--- src/rtl/mips_multicycle_cpu.sv ---
// Multi-cycle MIPS32-subset core: one shared ALU, 32x32 register file and a unified
// instruction/data memory port with a req/ready handshake tolerant of any wait states.
module mips_multicycle_cpu #(
    parameter int unsigned ADDR_W           = 32,
    parameter int unsigned RESET_PC         = 0,
    parameter bit          HALT_ON_MISALIGN = 1'b1
) (
    input  logic              clk,
    input  logic              rst,
    output logic              mem_req,
    output logic              mem_we,
    output logic [ADDR_W-1:0] mem_addr,
    output logic [31:0]       mem_wdata,
    input  logic [31:0]       mem_rdata,
    input  logic              mem_ready,
    output logic [ADDR_W-1:0] pc_o,
    output logic [2:0]        state_o,
    output logic              retire_o,
    output logic              halt_o
);
    typedef enum logic [2:0] {
        StFetch  = 3'd0,
        StDecode = 3'd1,
        StExec   = 3'd2,
        StMem    = 3'd3,
        StWb     = 3'd4,
        StHalt   = 3'd5
    } state_e;

    localparam logic [5:0] OpRtype = 6'h00, OpJ    = 6'h02, OpJal  = 6'h03, OpBeq = 6'h04;
    localparam logic [5:0] OpBne   = 6'h05, OpAddi = 6'h08, OpSlti = 6'h0A, OpAndi = 6'h0C;
    localparam logic [5:0] OpOri   = 6'h0D, OpLw   = 6'h23, OpSw   = 6'h2B;
    localparam logic [5:0] FnJr    = 6'h08, FnAdd  = 6'h20, FnSub  = 6'h22, FnAnd  = 6'h24;
    localparam logic [5:0] FnOr    = 6'h25, FnSlt  = 6'h2A;

    state_e            state_q, state_d;
    logic [ADDR_W-1:0] pc_q, pc_d;
    logic [31:0]       ir_q, ir_d, mdr_q, mdr_d, a_q, a_d, b_q, b_d, alu_out_q, alu_out_d;
    logic              retire_q, retire_d;
    logic [31:0]       regs [32];

    logic              rf_we;
    logic [4:0]        rf_waddr;
    logic [31:0]       rf_wdata;

    logic [5:0]  op, funct;
    logic [4:0]  rs, rt, rd;
    logic [31:0] sext_imm, zext_imm, pc32, jump_target, alu_b, alu_res;
    logic        is_r, is_jr, is_branch, is_mem, legal, xfer, misaligned;
    logic        unused_shamt;

    assign op       = ir_q[31:26];
    assign rs       = ir_q[25:21];
    assign rt       = ir_q[20:16];
    assign rd       = ir_q[15:11];
    assign funct    = ir_q[5:0];
    assign sext_imm = {{16{ir_q[15]}}, ir_q[15:0]};
    assign zext_imm = {16'h0000, ir_q[15:0]};
    assign pc32     = 32'(pc_q);
    // Jump keeps the top nibble of the already-incremented PC.
    assign jump_target = (pc32 & 32'hF000_0000) | {4'h0, ir_q[25:0], 2'b00};
    assign unused_shamt = ^ir_q[10:6];

    assign is_r      = (op == OpRtype);
    assign is_jr     = is_r && (funct == FnJr);
    assign is_branch = (op == OpBeq) || (op == OpBne);
    assign is_mem    = (op == OpLw) || (op == OpSw);
    assign legal     = is_r ? (funct inside {FnAdd, FnSub, FnAnd, FnOr, FnSlt, FnJr})
                            : (op inside {OpAddi, OpAndi, OpOri, OpSlti, OpLw, OpSw,
                                          OpBeq, OpBne, OpJ, OpJal});

    // Single shared ALU; operand B depends on instruction class.
    always_comb begin
        alu_b = is_r ? b_q : (((op == OpAndi) || (op == OpOri)) ? zext_imm : sext_imm);
        if (is_r && funct == FnSub) begin
            alu_res = a_q - alu_b;
        end else if ((is_r && funct == FnAnd) || op == OpAndi) begin
            alu_res = a_q & alu_b;
        end else if ((is_r && funct == FnOr) || op == OpOri) begin
            alu_res = a_q | alu_b;
        end else if ((is_r && funct == FnSlt) || op == OpSlti) begin
            alu_res = {31'h0, $signed(a_q) < $signed(alu_b)};
        end else begin
            alu_res = a_q + alu_b;
        end
    end

    assign misaligned = (alu_res[1:0] != 2'b00);

    assign mem_req   = rst && ((state_q == StFetch) || (state_q == StMem));
    assign mem_we    = (state_q == StMem) && (op == OpSw);
    assign mem_addr  = (state_q == StMem) ? alu_out_q[ADDR_W-1:0] : pc_q;
    assign mem_wdata = b_q;
    assign xfer      = mem_req && mem_ready;

    always_comb begin
        state_d   = state_q;
        pc_d      = pc_q;
        ir_d      = ir_q;
        mdr_d     = mdr_q;
        a_d       = a_q;
        b_d       = b_q;
        alu_out_d = alu_out_q;
        retire_d  = 1'b0;
        rf_we     = 1'b0;
        rf_waddr  = 5'd0;
        rf_wdata  = 32'h0;
        unique case (state_q)
            StFetch: begin
                if (xfer) begin
                    ir_d    = mem_rdata;
                    pc_d    = pc_q + ADDR_W'(4);
                    state_d = StDecode;
                end
            end
            StDecode: begin
                a_d       = regs[rs];
                b_d       = regs[rt];
                alu_out_d = pc32 + {sext_imm[29:0], 2'b00};
                if (!legal) begin
                    state_d = StHalt;
                end else if (op == OpJ || op == OpJal) begin
                    pc_d     = jump_target[ADDR_W-1:0];
                    retire_d = 1'b1;
                    state_d  = StFetch;
                    if (op == OpJal) begin
                        rf_we    = 1'b1;
                        rf_waddr = 5'd31;
                        rf_wdata = pc32;
                    end
                end else begin
                    state_d = StExec;
                end
            end
            StExec: begin
                if (is_branch) begin
                    if ((a_q == b_q) == (op == OpBeq)) pc_d = alu_out_q[ADDR_W-1:0];
                    retire_d = 1'b1;
                    state_d  = StFetch;
                end else if (is_jr) begin
                    pc_d     = a_q[ADDR_W-1:0];
                    retire_d = 1'b1;
                    state_d  = StFetch;
                end else if (is_mem) begin
                    // Aligned addresses already end in 00, so forcing is harmless there.
                    alu_out_d = {alu_res[31:2], 2'b00};
                    state_d   = (misaligned && HALT_ON_MISALIGN) ? StHalt : StMem;
                end else begin
                    alu_out_d = alu_res;
                    state_d   = StWb;
                end
            end
            StMem: begin
                if (xfer) begin
                    if (op == OpSw) begin
                        retire_d = 1'b1;
                        state_d  = StFetch;
                    end else begin
                        mdr_d   = mem_rdata;
                        state_d = StWb;
                    end
                end
            end
            StWb: begin
                rf_we    = 1'b1;
                rf_waddr = is_r ? rd : rt;
                rf_wdata = (op == OpLw) ? mdr_q : alu_out_q;
                retire_d = 1'b1;
                state_d  = StFetch;
            end
            default: state_d = StHalt;
        endcase
    end

    always_ff @(posedge clk or negedge rst) begin
        if (!rst) begin
            state_q   <= StFetch;
            pc_q      <= ADDR_W'(RESET_PC);
            ir_q      <= 32'h0;
            mdr_q     <= 32'h0;
            a_q       <= 32'h0;
            b_q       <= 32'h0;
            alu_out_q <= 32'h0;
            retire_q  <= 1'b0;
        end else begin
            state_q   <= state_d;
            pc_q      <= pc_d;
            ir_q      <= ir_d;
            mdr_q     <= mdr_d;
            a_q       <= a_d;
            b_q       <= b_d;
            alu_out_q <= alu_out_d;
            retire_q  <= retire_d;
        end
    end

    always_ff @(posedge clk or negedge rst) begin
        if (!rst) begin
            for (int i = 0; i < 32; i++) regs[i] <= 32'h0;
        end else if (rf_we && rf_waddr != 5'd0) begin
            regs[rf_waddr] <= rf_wdata;
        end
    end

    assign pc_o     = pc_q;
    assign state_o  = state_q;
    assign retire_o = retire_q;
    assign halt_o   = (state_q == StHalt);

endmodule

--- config.mk ---
export PLATFORM = ihp-sg13g2
export DESIGN_NAME = mips_multicycle_cpu
export DESIGN_NICKNAME = d
export VERILOG_FILES = /design/src/rtl/mips_multicycle_cpu.sv
export SDC_FILE = /design/constraint.sdc
export NUM_CORES = 2
export LEC_CHECK = 0
export ABC_AREA = 0
export BUFFER_PORTS_ARGS = -buffer_cell sg13g2_buf_2
export CAP_MARGIN = 25
export CORE_ASPECT_RATIO = 0.7
export CORE_MARGIN = 22
export CORE_UTILIZATION = 57
export CTS_BUF_LIST = sg13g2_buf_8 sg13g2_buf_16
export DETAILED_ROUTE_END_ITERATION = 16
export PLACE_DENSITY = 0.79
export SYNTH_ARGS = -nofsm -noshare
export SYNTH_HDL_FRONTEND = slang
export SYNTH_SLANG_ARGS = --single-unit
--- constraint.sdc ---
create_clock -name clk -period 3.35 [get_ports clk]
set_input_delay 0.335 -clock clk [delete_from_list [all_inputs] [get_ports clk]]
set_output_delay 0.335 -clock clk [all_outputs]
set_load 0.02 [all_outputs]
After elaboration in Yosys (flattened, before gate mapping)
Cells that the tools add are included.
Word-level totals
  flip-flop bits (word level): 1220
  input port bits: 35
  output and inout port bits: 103
  word-level logic and storage cells: 177
Operators by class
  $add $sub $neg: 4
  magnitude comparators: 5
  eq/ne operators: 31
  mux-type cells: 59
  bitwise operators: 7
  reduce and logical (&&, ||, !) cells: 31
Operators with widths (count)
  $bwmux 1024: 1
  $mux 32: 24
  $bmux 32 s5: 2
  $demux 32 s5: 1
  $pmux 32 s2: 2
  $pmux 32 s3: 1
  $add 32x32->32: 2
  $eq 6x6->1 const B: 7
  $add 32x3->32 const B: 1
  $and 32x32->32: 1
  $eq 32x32->1: 1
  $lt 32x32->1: 1
  $or 32x28->32: 1
  $or 32x32->32: 1
  $sub 32x32->32: 1
  $eq 6x4->1 const B: 5
  $mux 3: 8
  $mux 5: 4
  $ge 6x6->1 const B: 3
  $not 5->6: 3
  $pmux 3 s5: 1
  $eq 6x2->1 const B: 2
  $eq 6x3->1 const B: 2
  $ne 2x2->1 const B: 6
  24 further kinds: 56

Logic depth before layout (Yosys ltp)
  depth after elaboration: 15
  mapped depth: 27

Worst setup path after synthesis
OpenSTA, ideal clock, no wires.
  path kind: reg2reg
  from: reg ir_q[29]
  to: reg alu_out_q[31]
  setup time: 117 ps
  arrival: 3007 ps
  required time: 3233 ps
  slack: 227 ps
  stages on the path, launching flop included: 27
  path buffers: 9
  clock period less this slack: 3123 ps
  path through: dfrbpq_1 > buf_16 > or3_1 > buf_8 > nor2_2 > buf_8 > mux2_1 > buf_4 > xnor2_1 > and4_1 > nand4_1 > and4_1 > buf_2 > and2_1 > or3_1 > buf_8 > a221oi_1 > or4_1 > buf_8 > a221oi_1 > buf_4 > or3_2 > buf_8 > a21o_1 > and4_1 > nor3_2 > a21o_1
Between the ends
  longest elaborated chain between the ends: 12
  elaborated cells between the ends (all ways): 32
  classes of those cells: 2 x add/sub; 7 x eq/ne; 9 x mux; 2 x bitwise; 12 x reduce/logical
Ends and longest elaborated chain
  start: declaration: RTL line 38  | logic [31:0] ir_q, ir_d, mdr_q, mdr_d, a_q, a_d, b_q, b_d, alu_out_q, alu_out_d;
  start signal: assignment: RTL line 188  | ir_q <= ir_d;
  $eq 6x4->1 (on tied branches): RTL line 74, 77, 79
  $logic_or 1x1->1: RTL line 74  | alu_b = is_r ? b_q : (((op == OpAndi) || (op == OpOri)) ? zext_imm : sext_imm);
  $mux 32 (2 in series): RTL line 74
  $add 32x32->32: RTL line 84  | alu_res = a_q + alu_b;
  $mux 32: RTL line 81  | end else if ((is_r && funct == FnSlt) || op == OpSlti) begin
  $mux 32: RTL line 79  | end else if ((is_r && funct == FnOr) || op == OpOri) begin
  $mux 32: RTL line 77  | end else if ((is_r && funct == FnAnd) || op == OpAndi) begin
  $mux 32: RTL line 75  | if (is_r && funct == FnSub) begin
  $mux 32: RTL line 140  | end else if (is_jr) begin
  $mux 32: RTL line 136  | if (is_branch) begin
  $pmux 32 s2: RTL line 108  | unique case (state_q)
  end signal: assignment: RTL line 192  | alu_out_q <= alu_out_d;
  end: declaration: RTL line 38
Several ways; a longest one is shown, not always the timed one. The select of a mux whose other input is x is not followed.
A chain may end at the register's enable or synchronous reset.

Final worst setup path
  from: reg ir_q[31]
  to: reg alu_out_q[31]
The elaborated chain is that of the path after synthesis.

==> flow_metrics.py <==
metrics = {
    "outcome": {
        "status": "finished with violations",
        "violations": "fanout limit, setup timing",
    },
    "synth": {
        "synthXorXnorAreaFrac_pct": 1.57,
        "synth_comb_area_leader": "multiplexers",
        "synth_compound_area_share_pct": 14.1,
        "synth_largest_area_cell": "dfrbpq_1",
        "synth-simple-area-share_pct": 12.4,
        "yosysSeqAreaShare_pct": 45.9,
        "synth_area_um2": 127000,
        "avgSynthCellArea_um2": 18.2,
        "syn-num-nets": 7004,
        "yosysWarnings": 1,
        "synth-seq-cells": 1188,
        "synth_cells": 6969,
        "ys.flop_type": "dfrbpq_1",
        "synth.distinct_cells": 39,
        "synthTopCellsByArea": "dfrbpq_1 46%, mux4_1 17%, o21ai_1 8.6%, nand2_1 6.4%, buf_1 4.6%",
        "synth_top_area_share_pct": 45.9,
        "synth.area.mux_share_pct": 19.9,
    },
    "drt": {
        "wl_mm": 352,
        "antenna_left": 0,
        "first_iter_violations": 6481,
        "wl_per_cell_um": 45.2,
        "drt_first_pass_iters": 6,
        "vias": 63600,
        "drc": 0,
        "post_drt_via_cell_ratio": 8.16,
    },
    "global_routing": {
        "grt_antenna_before_repair": 2,
        "grt_pass1_vias": 60100,
        "grt_max_degree": 17,
        "grt.total_usage_pct": 16.3,
        "grt_pass1_wl_mm": 502,
        "grt.overflow.total": 0,
    },
    "power_and_ir_drop": {
        "power_density_nw_per_um2": 235,
        "p_leak_nw": 6040,
        "ir_drop_uv": 4160,
    },
    "floorplanning": {
        "row_count": 104,
        "die_w_um": 608,
        "core-area_um2": 222000,
        "die_area_um2": 267000,
        "dieHeight_um": 439,
        "ios": 138,
        "start_util_pct": 57.2,
        "tap_cells": 0,
    },
    "final_layout": {
        "nFillCells": 9940,
        "drive_gt1_share_pct": 7.66,
        "mostFrequentLayoutCell": "o21ai_1",
        "final_cell_mix": "1,197 x o21ai_1, 1,184 x dfrbpq_1, 1,152 x buf_1, 1,124 x nand2_1, 551 x mux4_1",
        "nets": 7807,
        "synthToLayoutAreaGrowth_pct": 11.5,
    },
    "min_path": {
        "hold_path_class": "primary input to flop",
    },
    "critical_path": {
        "endpoint_kind": "flop",
        "worstSetupStartpointType": "flop",
        "cp.required_ps": 3670,
        "crit_type": "flop to flop",
        "path_max_fanout": 7,
        "cp.arrival_ps": 3750,
    },
    "timing": {
        "fin_worst_skew_ps": 20.8,
        "slew_headroom_pct": 68.6,
        "setup_tns_ps": -154,
        "finalHoldViolations": 0,
        "drv_fanout": 2,
        "setup_viol": 3,
        "finalCritPeriodShare_pct": 103,
        "setup_slack_ps": -83.8,
        "slew_viol_final": 0,
        "fmax_mhz": 291,
        "period_minus_slack_ps": 3430,
        "rsz0062_at_grt": "yes",
        "worstMarginPinSlew_ps": 788,
    },
    "place": {
        "dp_hpwl_mm": 269,
        "place_ws_ps": -161,
        "port_buffers": 137,
        "gp_congestion": 0.603,
    },
    "cts": {
        "cts_made_buffers": 198,
        "path_clk_slew_ps": 30,
        "clock_latency_ps": 440,
        "h-tree-depth": 5,
        "clock-root-buffer": "buf_16",
        "clock_sinks": 1188,
        "cts_tree": "done",
        "clock_path_buffers": 4,
    },
    "flow_run": {
        "maxCapViolations": 0,
    },
}
sequential cells by signal, summed over array words and instances (netlist names):
signal,cells
retire_o,1
pc_o,32
mem_wdata,32
state_o,3
ir_q,32
alu_out_q,32
mdr_q,32
regs,992
a_q,32
through the flow:
step                power, W  instances  utilization, %  hold slack [ps]  instance area, um2
floorplan             0.0193       6969               -              270              127000
global placement      0.0196       7520            59.3              280              131000
detailed placement    0.0196       7520            59.3              287              131000
CTS                   0.0330       7736            63.6             5.75              141000
global route          0.0336       7788            63.8             5.45              141000
finish                0.0332       7788            63.8              103              141000
timing repair:
item,4_1_cts,5_1_grt
hold endpoints to repair,3,20
hold buffers,2,13
pin swaps,3,37
gates resized for setup,1,22
setup buffers,4,33
setup endpoints to repair,5,20
critical path, stage by stage, from the launching register on:
cell	delay, ps
dfrbpq_1	200
or3_2	270
nor2_2	100
buf_8	100
buf_8	80
a221oi_1	100
nor3_2	180
nand3_1	110
a221oi_1	300
and2_1	170
a221oi_1	70
buf_2	110
or3_1	220
a221oi_1	210
or4_1	160
buf_4	110
a21o_1	70
nand4_1	130
buf_2	140
a21o_1	140
and4_1	110
nor3_2	100
a21o_1	120
kinds of logic after synthesis:
group                     count (synthesis)
AOI/OAI and AO/OA                      1864
xor gates and xnor gates                137
buffers and inverters                  1014
DFF                                    1188
muxes                                   785
and+or+nand+nor                        1981
synth_stat cells, drive strengths merged (26+ instances only):
library cell / count
nand2b: 69
nand2: 1128
nand4: 26
nor2b: 48
o21ai: 1197
nor3: 101
mux2: 234
dfrbpq: 1188
buf: 907
a21o: 53
xnor2: 99
and2: 43
or2: 35
a21oi: 399
a221oi: 100
xor2: 38
inv: 107
nand3: 66
nor2: 382
a22oi: 115
mux4: 551
cell type report:
class	instances	area, um2	share of cell area (%)
Multi-Input combinational cell	4767	60900	43.0
Clock inverter	1	10.9	0.00770
Antenna cell	6	32.7	0.0231
Timing Repair Buffer	1510	12200	8.66
Inverter	107	584	0.413
Sequential cell	1188	58200	41.2
Clock buffer	209	9480	6.70
report_power, final:
group	internal, W	switching (W)
combinational	0.0000539	0.000229
clock	0.00908	0.00466
sequential	0.0192	0
total	0.0283	0.00489
final timing paths:
path	depth (start not counted)	slack [ps]	end	from
max in group asynchronous	8	1270	regs[49]$_DFFE_PN0P_	rst
hold reg to reg	2	290	regs[315]$_DFFE_PN0P_	regs[315]$_DFFE_PN0P_
hold / removal	3	100	ir_q[15]$_DFFE_PN0P_	mem_rdata[15]
min in group asynchronous	1	260	regs[952]$_DFFE_PN0P_	rst
setup / recovery	22	-80	alu_out_q[31]$_DFFE_PN0P_	ir_q[31]$_DFFE_PN0P_
setup reg to reg	22	-80	alu_out_q[31]$_DFFE_PN0P_	ir_q[31]$_DFFE_PN0P_
layer usage:
layer	share of wire, %	vias up	wire (um)	global-route usage (%)
Metal1	-	28000	-	-
Metal2	41	30800	146000	35.4
Metal3	48	4469	168000	28.4
Metal4	9.5	304	33500	1.75
Metal5	1.4	-	4790	0.504
No activity file was read; power rests on OpenSTA's default activity.
